[config.mk]
export PLATFORM = asap7
export DESIGN_NAME = stack_pusher
export DESIGN_NICKNAME = d
export VERILOG_FILES = /design/src/rtl/stack_pusher.sv
export SDC_FILE = /design/constraint.sdc
export NUM_CORES = 1
export LEC_CHECK = 0
export BUFFER_PORTS_ARGS = -buffer_cell BUFx4_ASAP7_75t_R
export CAP_MARGIN = 40
export CORE_MARGIN = 2.5
export CORE_UTILIZATION = 50
export CORNER = WC
export CTS_CLUSTER_DIAMETER = 10
export DETAILED_ROUTE_END_ITERATION = 8
export PLACE_DENSITY = 0.74
export SLEW_MARGIN = 20
export SYNTH_ARGS = -nofsm -noshare
export SYNTH_HDL_FRONTEND = slang
export SYNTH_SLANG_ARGS = --single-unit
[constraint.sdc]
# times in ps, capacitances in fF
create_clock -name phi1 -period 750 [get_ports phi1]
set_input_delay 112.5 -clock phi1 [delete_from_list [all_inputs] [get_ports phi1]]
set_output_delay 112.5 -clock phi1 [all_outputs]
set_load 3 [all_outputs]
[src/rtl/stack_pusher.sv]
// -----------------------------------------------------------------------------
// stack_pusher
//
// Push sequencer for the 6502 core. It takes a push request from the
// control/execute logic and writes one, two or three bytes into page-one stack
// memory at descending addresses. When the frame is complete it hands back the
// updated stack pointer.
//   kind 0 : single byte (PHA/PHP)           -> push_data
//   kind 1 : return address (JSR)            -> pc[15:8], pc[7:0]
//   kind 2 : interrupt frame (BRK/IRQ/NMI)   -> pc[15:8], pc[7:0], P
//   kind 3 : reserved, answered with a one-cycle err pulse
//
// Ports
//   phi1       in   clock, all state changes on its rising edge
//   reset      in   synchronous active-high reset
//   push_req   in   start request, only looked at while idle
//   push_kind  in   frame type (see above)
//   push_data  in   byte pushed for kind 0
//   pc         in   address pushed for kinds 1 and 2, used exactly as given
//   status     in   P register pushed for kind 2
//   brk        in   kind 2 only: value of bit 4 in the pushed P
//   sp         in   current stack pointer, captured when a request is accepted
//   busy       out  high from the accept cycle through the DONE cycle
//   wr_en      out  memory write strobe, one byte per cycle
//   addr       out  write address, high byte always the stack page
//   data_out   out  write data
//   done       out  one-cycle completion pulse
//   sp_load    out  pulses with done; consumer loads sp_next
//   sp_next    out  stack pointer after the frame
//   err        out  one-cycle pulse when a reserved kind is accepted
//   wrap       out  stack-wrap flag
//
// Build option
//   STACK_WRAP_FLAG_EN : when defined, wrap pulses with done if any byte of the
//                        frame was written below the 8'h00 stack slot (the
//                        pointer passed zero). When undefined, wrap is 0.
// -----------------------------------------------------------------------------
module stack_pusher #(
    parameter int                    REG_WIDTH  = 8,
    parameter int                    ADDR_WIDTH = 16,
    parameter logic [ADDR_WIDTH-1:0] STACK_BASE = 16'h0100
) (
    input  logic                  phi1,
    input  logic                  reset,
    input  logic                  push_req,
    input  logic [1:0]            push_kind,
    input  logic [REG_WIDTH-1:0]  push_data,
    input  logic [ADDR_WIDTH-1:0] pc,
    input  logic [REG_WIDTH-1:0]  status,
    input  logic                  brk,
    input  logic [REG_WIDTH-1:0]  sp,
    output logic                  busy,
    output logic                  wr_en,
    output logic [ADDR_WIDTH-1:0] addr,
    output logic [REG_WIDTH-1:0]  data_out,
    output logic                  done,
    output logic                  sp_load,
    output logic [REG_WIDTH-1:0]  sp_next,
    output logic                  err,
    output logic                  wrap
);

    typedef enum logic [2:0] {
        IDLE  = 3'd0,
        PUSH0 = 3'd1,
        PUSH1 = 3'd2,
        PUSH2 = 3'd3,
        DONE  = 3'd4
    } state_t;

    state_t state_q, state_d;

    // Request fields captured at accept; the frame is built only from these.
    logic [1:0]            kind_cap;
    logic [1:0]            n_cap;
    logic [REG_WIDTH-1:0]  data_cap;
    logic [ADDR_WIDTH-1:0] pc_cap;
    logic [REG_WIDTH-1:0]  status_cap;
    logic                  brk_cap;
    logic [REG_WIDTH-1:0]  sp_cap;

    // Next values of the registered outputs.
    logic                  busy_d, wr_en_d, done_d, sp_load_d, err_d, wrap_d;
    logic [ADDR_WIDTH-1:0] addr_d;
    logic [REG_WIDTH-1:0]  data_d, sp_next_d;

    // Operand sources for the output decode.
    logic [1:0]            kind_src, n_src, k_idx;
    logic [REG_WIDTH-1:0]  data_src, status_src, sp_src, p_byte, sp_low;
    logic [ADDR_WIDTH-1:0] pc_src;
    logic                  brk_src;

    logic accept;
    logic n_is_1, n_is_2;

    assign accept = (state_q == IDLE) && push_req && (push_kind != 2'd3);
    assign n_is_1 = (state_q == IDLE) ? (push_kind == 2'd0) : (n_cap == 2'd1);
    assign n_is_2 = (state_q == IDLE) ? (push_kind == 2'd1) : (n_cap == 2'd2);

    // State register.
    always_ff @(posedge phi1) begin
        if (reset) begin
            state_q <= IDLE;
        end else begin
            state_q <= state_d;
        end
    end

    // Next-state logic: walk PUSH0..PUSH(n-1), then DONE, then back to IDLE.
    // Requests are only looked at in IDLE; reserved kinds never leave IDLE.
    always_comb begin
        state_d = state_q;
        case (state_q)
            IDLE:    if (accept) state_d = PUSH0;
            PUSH0:   state_d = (n_cap == 2'd1) ? DONE : PUSH1;
            PUSH1:   state_d = (n_cap == 2'd2) ? DONE : PUSH2;
            PUSH2:   state_d = DONE;
            DONE:    state_d = IDLE;
            default: state_d = IDLE;
        endcase
    end

    // Output decode. Outputs are registered from the *next* state so that the
    // first write appears in the cycle right after the accept edge. On the
    // accept edge itself the capture registers are not loaded yet, so the
    // request inputs are used directly while in IDLE.
    always_comb begin
        kind_src   = (state_q == IDLE) ? push_kind : kind_cap;
        data_src   = (state_q == IDLE) ? push_data : data_cap;
        pc_src     = (state_q == IDLE) ? pc        : pc_cap;
        status_src = (state_q == IDLE) ? status    : status_cap;
        brk_src    = (state_q == IDLE) ? brk       : brk_cap;
        sp_src     = (state_q == IDLE) ? sp        : sp_cap;

        case (kind_src)
            2'd0:    n_src = 2'd1;
            2'd1:    n_src = 2'd2;
            default: n_src = 2'd3;
        endcase

        // Pushed P always has bit 5 set; bit 4 reflects BRK versus IRQ/NMI.
        p_byte    = status_src;
        p_byte[5] = 1'b1;
        p_byte[4] = brk_src;

        busy_d    = (state_d != IDLE);
        wr_en_d   = 1'b0;
        done_d    = 1'b0;
        sp_load_d = 1'b0;
        wrap_d    = 1'b0;
        err_d     = (state_q == IDLE) && push_req && (push_kind == 2'd3);
        addr_d    = addr;
        data_d    = data_out;
        sp_next_d = sp_next;
        k_idx     = 2'd0;

        case (state_d)
            PUSH0: begin wr_en_d = 1'b1; k_idx = 2'd0; end
            PUSH1: begin wr_en_d = 1'b1; k_idx = 2'd1; end
            PUSH2: begin wr_en_d = 1'b1; k_idx = 2'd2; end
            DONE: begin
                done_d    = 1'b1;
                sp_load_d = 1'b1;
                sp_next_d = sp_src - REG_WIDTH'(n_src);
                // A write went below slot 00 exactly when sp_cap < n-1.
                wrap_d    = (sp_src < REG_WIDTH'(n_src - 2'd1));
            end
            default: ;
        endcase

        sp_low = sp_src - REG_WIDTH'(k_idx);

        if (wr_en_d) begin
            addr_d = {STACK_BASE[ADDR_WIDTH-1:REG_WIDTH], sp_low};
            case (k_idx)
                2'd0:    data_d = (kind_src == 2'd0) ? data_src
                                                     : pc_src[2*REG_WIDTH-1 -: REG_WIDTH];
                2'd1:    data_d = pc_src[REG_WIDTH-1:0];
                default: data_d = p_byte;
            endcase
        end
    end

    // Capture registers, loaded only when a request is accepted.
    always_ff @(posedge phi1) begin
        if (reset) begin
            kind_cap   <= 2'd0;
            n_cap      <= 2'd0;
            data_cap   <= '0;
            pc_cap     <= '0;
            status_cap <= '0;
            brk_cap    <= 1'b0;
            sp_cap     <= '0;
        end else if (accept) begin
            kind_cap   <= push_kind;
            n_cap      <= n_is_1 ? 2'd1 : (n_is_2 ? 2'd2 : 2'd3);
            data_cap   <= push_data;
            pc_cap     <= pc;
            status_cap <= status;
            brk_cap    <= brk;
            sp_cap     <= sp;
        end
    end

    // Output registers. Reset clears everything, which also abandons any
    // partial frame without a done/sp_load.
    always_ff @(posedge phi1) begin
        if (reset) begin
            busy     <= 1'b0;
            wr_en    <= 1'b0;
            addr     <= '0;
            data_out <= '0;
            done     <= 1'b0;
            sp_load  <= 1'b0;
            sp_next  <= '0;
            err      <= 1'b0;
        end else begin
            busy     <= busy_d;
            wr_en    <= wr_en_d;
            addr     <= addr_d;
            data_out <= data_d;
            done     <= done_d;
            sp_load  <= sp_load_d;
            sp_next  <= sp_next_d;
            err      <= err_d;
        end
    end

`ifdef STACK_WRAP_FLAG_EN
    // Wrap flag register, pulsed together with done.
    always_ff @(posedge phi1) begin
        if (reset) begin
            wrap <= 1'b0;
        end else begin
            wrap <= wrap_d;
        end
    end
`else
    assign wrap = 1'b0;
    logic unused_wrap;
    assign unused_wrap = wrap_d;
`endif

endmodule

# Yosys cells after proc, flatten, opt, wreduce, memory -nomap -nowiden
# Index checks and enable logic that the tools add are counted.
# word_totals
wordCells,60
ff_bits,77
# classes
add_sub_neg,2
n_eq_ne,14
reduce_logical,9
muxes,20
# op_table
cell,n
$mux W8,4
$mux W16,1
$pmux W8 S2,1
$sub A8 B2 Y8,2
$eq A3 B2 Y1 const B,4
$pmux W3 S4,1
$mux W3,3
$eq A2 B1 Y1 const B,4
$pmux W2 S2,2
$eq A3 B1 Y1 const B,2
$logic_not A2 Y1,3
$mux W1,6
$eq A2 B2 Y1 const B,2
$mux W2,2
$eq A3 B3 Y1 const B,1
$logic_and A1 B1 Y1,3
$logic_not A3 Y1,1
$reduce_bool A3 Y1,1
$reduce_or A3 Y1,1
$ne A2 B2 Y1 const B,1

# Depth between registers and ports, before layout
# Gate-level depths: netlist of the first run.
# depth
word_depth,9
ltp_mapped,13
ltp_nobuf,10

# Least setup slack after synthesis of the first run
# Ideal clock, no wire load.
# synth_timing
kind,flip-flop to flip-flop
start,register state_q[0]
end,register sp_next[4]
t_arrival_ps,602.1
stages_incl_launch_ff,13
path_buffers,4
required_time_ps,722.4
setup_time_ps,27.6
path_slack_ps,120.3
synth_period_minus_slack_ps,629.7
path_cell_list,DFFHQNx1 > BUFx3 > NAND3x1 > BUFx3 > BUFx3 > NOR2x1 > AO21x1 > FAx1 > OR3x1 > AOI22x1 > XOR2x2 > OA211x2 > BUFx2
# synth_between
elab_chain_cells,6
elab_cells_between_ends,15
# synth_rtl
item,line_no,source
from (decl),71,"state_t state_q, state_d;"
from (signal assigned),105,state_q <= state_d;
"parallel branches: the longest is 6 deep, another holds $sub A8 B2 Y8",n/a,
to (signal assigned),224,sp_next <= sp_next_d;
to (decl),58,"output logic [REG_WIDTH-1:0] sp_next,"
# Parallel ways; which one is timed is not known.
# A chain may end at the register's enable or synchronous reset.

# Worst setup path after layout of the first run
# layout_timing
start,register state_q[1]
end,register sp_next[4]
# Same word-level chain as after synthesis.

==> reports/metrics.cfg, run 1 <==
[timing]
fin_worst_skew_ps=6.27
rsz0062_at_grt=false
finalHoldViolations=0
fmax_ghz=1.54
worst_slack_ps=101
maxSlewViolCount=0
tightest_slew_ps=187
tns_ps=0
slew_headroom_pct=41.6
fin_crit_sh_pct=86.5
finalCriticalPeriod_ps=649
setup_viol=0
hold_ws_ps=68.2

[worst_setup_path]
slowest_stage=DFFHQNx1
path_cells=NAND3x1 > NOR2x1 > AOI21x1 > INVx1 > AND2x2 > FAx1 > OR3x1 > AOI22x1 > XOR2x2 > OA211x2
critPathKind=flop to flop
required_ps=821
r2r_cells=10
slowest_delay_ps=120
critical_path_depth=10
cp-start-kind=flop
critPathCaptureType=flop
critPathBufInv=1
crit_family=simple AND/OR/NAND/NOR gates
cp.arrival_ps=720
path_max_fanout=14
worst-r2r-setup-slack_ps=101

[routing]
via_per_inst=7.23
dr.pass1.iters=3
drcViolationCount=0
num_vias=4134
postRouteAntennaNets=0
routedWlPerCell_um=2.16
wl_um=1240
dr.first_iter.drc_count=77

[floorplanning]
die_w_um=16.0
dieArea_um2=255
initial_core_util_pct=52.3
io-pin-count=84
chipHeight_um=16.0
coreArea_um2=115
fp-row-count=39

[flow_run]
cap_violations=0

[synthesis]
yosys_warnings=1
synth_ff_type=DFFHQNx1
async_flop_share_pct=0
syn_area_um2=60.1
yosysTopAreaCellShare_pct=35.9
synth_seq_area_share_pct=35.9
syn_inst=478
yosysUniqueCellTypes=38
synth.avg_cell_area_um2=0.126
synth_area_leader_cell=DFFHQNx1
ys_seq_elements=74
synth_area_leaders=DFFHQNx1 (36%), OA211x2 (11%), BUFx2 (9.2%), NAND2x1 (8.9%), OA21x2 (4.2%)

[clock_tree]
hold_buffers=0
insertion_delay_ps=92
cts-root-buf=BUFx4
cts_max_level=3
cts.clk_slew.worst_paths_ps=35
clock-sinks=74
cts_buffer_depth=2
cts_resized=0
numCtsBuffers=9
cts_setup_buffers=0
cts_tree=done

[power]
p_sw_w=0.0000919
powerDensity_mw_per_mm2=4560
swShare_pct=30.4
power.internal_w=0.000210
power.clock.fraction_pct=25.4
power_frac_seq_pct=39.5
peakVddDrop_mv=2.24
leakagePower_nw=799
p_comb_share_pct=35.1

[finish]
fillers=633
stdcell_count=572
multi_input_area_um2=30.0
fin_nets=537
stdcell_area_um2=66.4
area_growth_pct=10.4
antennaDiodeCount=0
ff_latch_area_um2=21.6
drive_above_1_share_pct=43.3

[grt]
grt_max_degree=43
overflow=0
grt_pass1_wl_um=1940
grt_pass1_vias=3919
grt_util_all_layers_pct=5.77

[min_path]
min_path_type=input pin to flop
min_path_cells=2

[placement]
hpwl_um=933
place_area_um2=64.1
place.gp.congestion=0.549
port_buffers=73
dp_slack_ps=98.1
dpl.cell_count=556

[outcome]
status=finished, final reports clean

[power by group through the flow]
stage,Combinational (W),Sequential (W),Clock [W]
3_3_place_gp,0.000106,0.000123,0
6_report,0.000106,0.000119,0.0000768
3_5_place_dp,0.000106,0.000123,0
4_1_cts,0.000107,0.000119,0.0000774
2_1_floorplan,0.0000938,0.000122,0
5_1_grt,0.000112,0.000120,0.0000807
[layer usage]
metal  wire length (µm)  track usage, %
M7                    0               0
M6                    0               0
M5                   74            2.67
M4                  152            3.32
M3                  543            10.3
M2                  464            12.2
[cells by family (layout without fill, tap and decap cells)]
group / after synthesis / in the layout / share of synthesized area [%]
buf+inv: 128 / 137 / 14.1
other cells: 1 / 8 / 0.0728
xor+xnor: 6 / 6 / 1.60
flops: 74 / 74 / 35.9
compound gates: 136 / 136 / 27.8
fa+ha+maj: 2 / 2 / 0.679
simple gates: 131 / 131 / 19.9
[cell usage after synthesis, types with 2 or more instances]
cell,instances
FAx1,2
OR4x1,10
AO211x2,2
BUFx2,76
NOR2x1,9
OAI22x1,5
INVx1,38
INVx2,2
OR2x2,10
XOR2x2,3
BUFx3,10
NAND2x1,61
OA211x2,58
OA31x2,2
AND4x1,3
AND2x2,8
AOI21x1,8
DFFHQNx1,74
OA21x2,25
AO221x1,4
OAI21x1,4
AO22x1,6
OR3x1,16
XNOR2x2,3
AO21x1,11
AOI221x1,7
AND3x1,10
[metrics by stage]
stage | utilization [%] | total power [W]
2_1_floorplan | - | 0.000215
3_3_place_gp | 55.8 | 0.000229
3_5_place_dp | 55.8 | 0.000229
4_1_cts | 57.8 | 0.000304
5_1_grt | 57.8 | 0.000313
6_report | 57.8 | 0.000302
[flip-flops by register name, summed over array words and instances, names as in the netlist, 3 cells and up]
signal and cells:
sp_cap 8, data_out 8, status_cap 6, pc_cap 16
addr 9, sp_next 8, data_cap 8, state_q 3
[path summary, 6_finish.rpt]
| check | from | endpoint |
|---|---|---|
| setup / recovery | state_q[1] | sp_next[4] |
| hold / removal | reset | kind_cap[1] |
| setup reg to reg | state_q[1] | sp_next[4] |
| hold reg to reg | data_out[7] | data_out[7] |
[layout by cell type, fill, tap and decap left out, types with 2 or more instances in the layout]
cell      Yosys  final
NOR2x1        9      9
BUFx10        0      3
AO221x1       4      4
OA211x2      58     58
BUFx4f        1      2
AO21x1       11     11
AND2x2        8      8
FAx1          2      2
XOR2x2        3      3
OA31x2        2      2
XNOR2x2       3      3
INVx1        38     37
OR4x1        10     10
AO211x2       2      2
OA21x2       25     25
TIELOx1       1      8
INVx2         2      3
NAND2x1      61     61
OR3x1        16     16
AND4x1        3      3
AOI221x1      7      7
BUFx4         0     82
AOI21x1       8      8
OR2x2        10     10
AND3x1       10     10
BUFx2        76      7
OAI22x1       5      5
AO22x1        6      6
OAI21x1       4      4
DFFHQNx1     74     74
[layout make-up]
type	instances	share of cell area, %
Inverter	40	2.70
Tap cell	78	3.43
Sequential cell	74	32.5
Tie cell	8	0.527
Clock buffer	15	3.32
Timing Repair Buffer	81	12.1
Multi-Input combinational cell	275	45.3
Clock inverter	1	0.110
Power figures use the tool's default switching activity.
==> inputs of run 2 (changes only) <==
--- a/config.mk
+++ b/config.mk
@@ -10,6 +10,7 @@
 export CORE_MARGIN = 2.5
 export CORE_UTILIZATION = 50
 export CORNER = WC
+export CTS_BUF_LIST = BUFx16f_ASAP7_75t_R
 export CTS_CLUSTER_DIAMETER = 10
 export DETAILED_ROUTE_END_ITERATION = 8
 export PLACE_DENSITY = 0.74
==> reports/metrics.cfg, run 2 (synthesized netlist as in run 1, its figures left out) <==
[min_path]
min_path_type=flop to flop

[flow_run]
cap_violations=0  ; unchanged

[floorplanning]
io-pin-count=84  ; unchanged
fp-row-count=39  ; unchanged
chipHeight_um=16.0  ; unchanged
initial_core_util_pct=52.3  ; unchanged
coreArea_um2=115  ; unchanged
die_w_um=16.0  ; unchanged
dieArea_um2=255  ; unchanged

[routing]
route.m3.wl_um=558  ; +2.8%
wl_m4_um=161  ; +5.9%
wl_um=1260  ; +1.6%
dr.first_iter.drc_count=83  ; +7.8%
num_vias=4150  ; +0.39%
dr.pass1.iters=4  ; +1
via_per_inst=7.26  ; +0.39%
routedWlPerCell_um=2.19  ; +1.6%
drcViolationCount=0  ; unchanged
wl_m2_um=460  ; -0.86%
postRouteAntennaNets=0  ; unchanged

[finish]
fillers=617  ; -2.5%
top_register=pc_cap
stdcell_area_um2=67.7  ; +2.0%
antennaDiodeCount=0  ; unchanged
reg.largest.list=pc_cap (16), addr (9)
layout_commonest_cell=DFFHQNx1
final_cell_mix=DFFHQNx1 (74), BUFx4 (73), NAND2x1 (61)
drive_above_1_share_pct=43.3  ; unchanged
largest_reg_flops=16  ; unchanged
fin_nets=537  ; unchanged
area_growth_pct=12.5

[grt]
grt_pass1_wl_um=1970  ; +1.3%
grt_pass1_vias=3931  ; +0.31%
grt_max_degree=43  ; unchanged
overflow=0  ; unchanged
grt_util_all_layers_pct=5.84  ; +0.074 points

[timing]
rsz0062_at_grt=false
maxSlewViolCount=0  ; unchanged
setup_viol=0  ; unchanged
slew_headroom_pct=41.3  ; -0.38 points
hold_ws_ps=91.8  ; +23.6 ps
tightest_slew_ps=188  ; +1.22 ps
finalCriticalPeriod_ps=643  ; -5.53 ps
finalHoldViolations=0  ; unchanged
fmax_ghz=1.55  ; +0.86%
fin_crit_sh_pct=85.8  ; -0.74 points
worst_slack_ps=107  ; +5.53 ps
fin_worst_skew_ps=5.82  ; -0.452 ps
tns_ps=0  ; unchanged

[placement]
dp_slack_ps=98.1  ; unchanged
place.gp.congestion=0.549  ; unchanged
port_buffers=73  ; unchanged
place_area_um2=64.1  ; unchanged
hpwl_um=933  ; unchanged

[outcome]
status=finished, final reports clean

[worst_setup_path]
required_ps=794  ; -27 ps
critPathCaptureType=flop
cp.arrival_ps=687  ; -33 ps
path_max_fanout=14  ; unchanged
cp-start-kind=flop
critPathKind=flop to flop

[clock_tree]
cts_buffer_depth=2  ; unchanged
cts_setup_buffers=0  ; unchanged
numCtsBuffers=9  ; unchanged
cts_resized=0  ; unchanged
cts-root-buf=BUFx16f
hold_buffers=0  ; unchanged
cts_max_level=3  ; unchanged
cts.clk_slew.worst_paths_ps=15  ; -20 ps
insertion_delay_ps=68  ; -25 ps
cts_tree=done
clock-sinks=74  ; unchanged

[power]
p_comb_share_pct=31.3  ; -3.8 points
power.internal_w=0.000239  ; +14%
leakagePower_nw=832  ; +4.1%
power_frac_seq_pct=35.6  ; -3.9 points
power.clock.fraction_pct=33.1  ; +7.7 points
powerDensity_mw_per_mm2=5020  ; +10%
peakVddDrop_mv=2.77  ; +24%
swShare_pct=29.3  ; -1.1 points
p_sw_w=0.0000996  ; +8.4%

## run 2: cell types whose count changed in the layout (fill, tap and decap cells not counted)
cell     previous run  this run
BUFx10              3         0
BUFx16f             0        10
BUFx24              1         0
BUFx4              82        73
BUFx4f              2         0
INVx2               3         8
## run 2: worst paths after layout
check         startpoint          end  slack, ps  depth (start not counted)
max           state_q[2]   sp_next[4]        107                         10
min          data_out[6]  data_out[6]         92                          1
max reg2reg   state_q[2]   sp_next[4]        107                         10
min reg2reg  data_out[6]  data_out[6]         92                          1
## run 2: stage by stage
| step | std cells | power (W) | utilization (%) |
|---|---|---|---|
| floorplan | 485 | 0.000215 | - |
| finish | 572 | 0.000340 | 58.9 |
| detailed placement | 556 | 0.000229 | 55.8 |
| CTS | 572 | 0.000341 | 58.9 |
| global route | 572 | 0.000350 | 58.9 |
| global placement | 556 | 0.000229 | 55.8 |
## run 2: cell type report
| cell class | count | area [µm²] | share of cell area, % |
|---|---|---|---|
| Clock buffer | 10 | 3.21 | 4.74 |
| Sequential cell | 74 | 21.6 | 31.9 |
| Inverter | 40 | 1.79 | 2.65 |
| Multi-Input combinational cell | 275 | 30.0 | 44.4 |
| Timing Repair Buffer | 81 | 8.05 | 11.9 |
| Tie cell | 8 | 0.350 | 0.517 |
| Clock inverter | 6 | 0.365 | 0.539 |
| Tap cell | 78 | 2.27 | 3.36 |
## run 2: routing by layer
metal	share of wire, %	global-route usage [%]
M2	37	12.2
M3	44	10.5
M4	13	3.42
M5	5.9	2.66
M6	0	0
M7	0	0
## run 2: power groups by stage
| stage | sequential (W) | clock, W | combinational [W] |
|---|---|---|---|
| 3_5_place_dp | 0.000123 | 0 | 0.000106 |
| 4_1_cts | 0.000121 | 0.000113 | 0.000107 |
| 2_1_floorplan | 0.000122 | 0 | 0.0000938 |
| 6_report | 0.000121 | 0.000113 | 0.000106 |
| 3_3_place_gp | 0.000123 | 0 | 0.000106 |
| 5_1_grt | 0.000122 | 0.000117 | 0.000112 |
## run 2: critical path, cell delays in order, from the launching register on
cell and delay, ps:
DFFHQNx1 118, NAND3x1 110, NOR2x1 54, AOI21x1 34
INVx1 18, AND2x2 34, FAx1 79, OR3x1 56
AOI22x1 25, XOR2x2 54, OA211x2 36
==> inputs of run 3 (changes only) <==
--- a/config.mk
+++ b/config.mk
@@ -7,7 +7,7 @@
 export LEC_CHECK = 0
 export BUFFER_PORTS_ARGS = -buffer_cell BUFx4_ASAP7_75t_R
 export CAP_MARGIN = 40
-export CORE_MARGIN = 2.5
+export CORE_MARGIN = 1
 export CORE_UTILIZATION = 50
 export CORNER = WC
 export CTS_BUF_LIST = BUFx16f_ASAP7_75t_R
==> reports/metrics.cfg, run 3 (synthesized netlist as in run 1, its figures left out) <==
[placement]
port_buffers=73  ; unchanged
place.gp.congestion=0.542  ; -1.2%
dpl.cell_count=557  ; +0.18%
hpwl_um=792  ; -15%

[finish]
largest_reg_flops=16  ; unchanged
top_register=pc_cap
stdcell_count=573  ; +0.17%
reg.largest.list=pc_cap (16), addr (9)
antennaDiodeCount=0  ; unchanged
fin_nets=536  ; -0.19%
area_growth_pct=12.0
ff_latch_area_um2=21.6  ; unchanged
multi_input_area_um2=30.0  ; unchanged
drive_above_1_share_pct=42.6  ; -0.72 points
layout_commonest_cell=DFFHQNx1
fillers=627  ; +1.6%
final_cell_mix=DFFHQNx1 (74), BUFx4 (73), NAND2x1 (61)

[routing]
postRouteAntennaNets=0  ; unchanged
via_per_inst=6.94  ; -4.4%
wl_um=1090  ; -13%
dr.first_iter.drc_count=59  ; -29%
num_vias=3974  ; -4.2%
drcViolationCount=0  ; unchanged
dr.pass1.iters=4  ; unchanged
routedWlPerCell_um=1.91  ; -13%

[grt]
use_m3_pct=16.4  ; +5.9 points
grt_pass1_vias=3829  ; -2.6%
use_m4_pct=2.94  ; -0.48 points
grt_max_degree=50  ; +16%
overflow=0  ; unchanged
grt_pass1_wl_um=1780  ; -9.3%
grt_util_all_layers_pct=8.18  ; +2.3 points
top_usage_layer=M2
use_m2_pct=18.0  ; +5.7 points

[outcome]
status=finished, final reports clean

[timing]
tns_ps=0  ; unchanged
fin_crit_sh_pct=85.0  ; -0.81 points
tightest_slew_ps=230  ; +42.3 ps
fin_worst_skew_ps=4.28  ; -1.54 ps
slew_headroom_pct=28.0  ; -13 points
rsz0062_at_grt=false
setup_viol=0  ; unchanged
finalCriticalPeriod_ps=637  ; -6.05 ps
fmax_ghz=1.57  ; +0.95%
maxSlewViolCount=0  ; unchanged
finalHoldViolations=0  ; unchanged

[clock_tree]
cts_resized=0  ; unchanged
cts_max_level=3  ; unchanged
cts.clk_slew.worst_paths_ps=15  ; about the same
insertion_delay_ps=64  ; -4 ps
cts_tree=done
cts_setup_buffers=0  ; unchanged
numCtsBuffers=9  ; unchanged
clock-sinks=74  ; unchanged
cts_buffer_depth=2  ; unchanged
cts-root-buf=BUFx16f
hold_buffers=0  ; unchanged

[min_path]
min_path_type=flop to flop

[floorplanning]
fp-row-count=40  ; +2.6%
io-pin-count=84  ; unchanged
dieArea_um2=168  ; -34%
coreArea_um2=118  ; +2.6%
die_w_um=13.0  ; -19%
chipHeight_um=13.0  ; -19%
initial_core_util_pct=51.0  ; -1.3 points

[power]
power_frac_seq_pct=36.7  ; +1.1 points
swShare_pct=29.4  ; +0.11 points
power.clock.fraction_pct=31.4  ; -1.7 points
powerDensity_mw_per_mm2=4900  ; -2.4%
peakVddDrop_mv=2.33  ; -16%
leakagePower_nw=823  ; -1.1%
p_comb_share_pct=31.9  ; +0.6 points
p_sw_w=0.0000971  ; -2.5%
power.internal_w=0.000232  ; -3.1%

[flow_run]
cap_violations=0  ; unchanged

[worst_setup_path]
critPathKind=flop to flop
path_max_fanout=13  ; -1
crit_family=simple AND/OR/NAND/NOR gates
critPathCaptureType=flop
slowest_delay_ps=117  ; about the same
cp-start-kind=flop
critPathBufInv=1  ; unchanged
required_ps=793  ; about the same
path_cells=NAND3x1 > NOR2x1 > AOI21x1 > INVx1 > AND2x2 > FAx1 > OR3x1 > AOI22x1 > XOR2x2 > OA211x2
cp.arrival_ps=680  ; -7 ps
slowest_stage=DFFHQNx1

-- run 3: cell types whose count changed in the layout (fill, tap and decap cells not counted) --
cell	before	now
INVx1	37	40
BUFx16f	10	9
BUFx2	7	6
INVx2	8	7
INVx3	1	0
-- run 3: area by class of cell --
cell class	count	area share, %
Clock buffer	9	4.29
Inverter	40	2.66
Tap cell	80	3.47
Tie cell	8	0.520
Clock inverter	7	0.541
Timing Repair Buffer	80	11.8
Multi-Input combinational cell	275	44.6
Sequential cell	74	32.1
-- run 3: power by group through the flow --
stage	clock network, W	registers [W]	logic, W
6_report	0.000104	0.000121	0.000105
5_1_grt	0.000108	0.000122	0.000111
4_1_cts	0.000104	0.000121	0.000106
3_5_place_dp	0	0.000123	0.000106
3_3_place_gp	0	0.000123	0.000105
2_1_floorplan	0	0.000122	0.0000938
-- run 3: metrics by stage --
| stage | cell area [µm²] | power (W) | hold slack, ps | util, % | worst slack [ps] |
|---|---|---|---|---|---|
| floorplan | 60.4 | 0.000215 | 86.1 | - | 120 |
| global placement | 64.1 | 0.000228 | 89.6 | 54.4 | 112 |
| detailed placement | 64.1 | 0.000229 | 88.8 | 54.4 | 104 |
| CTS | 67.3 | 0.000332 | 91.6 | 57.1 | 106 |
| global route | 67.3 | 0.000340 | 95.9 | 57.1 | 81.5 |
| finish | 67.3 | 0.000330 | 92.1 | 57.1 | 113 |
-- run 3: path summary, 6_finish.rpt --
path / slack [ps] / start / depth (start not counted) / endpoint
setup / recovery: 113 / state_q[2] / 10 / sp_next[4]
hold / removal: 92 / data_out[4] / 1 / data_out[4]
setup reg to reg: 113 / state_q[2] / 10 / sp_next[4]
hold reg to reg: 92 / data_out[4] / 1 / data_out[4]
-- run 3: metal layers --
metal  share of wire [%]  wire (µm)
M3                    49        533
M6                     0          0
M7                     0          0
M2                    38        418
M4                   9.0         98
M5                   3.8         42
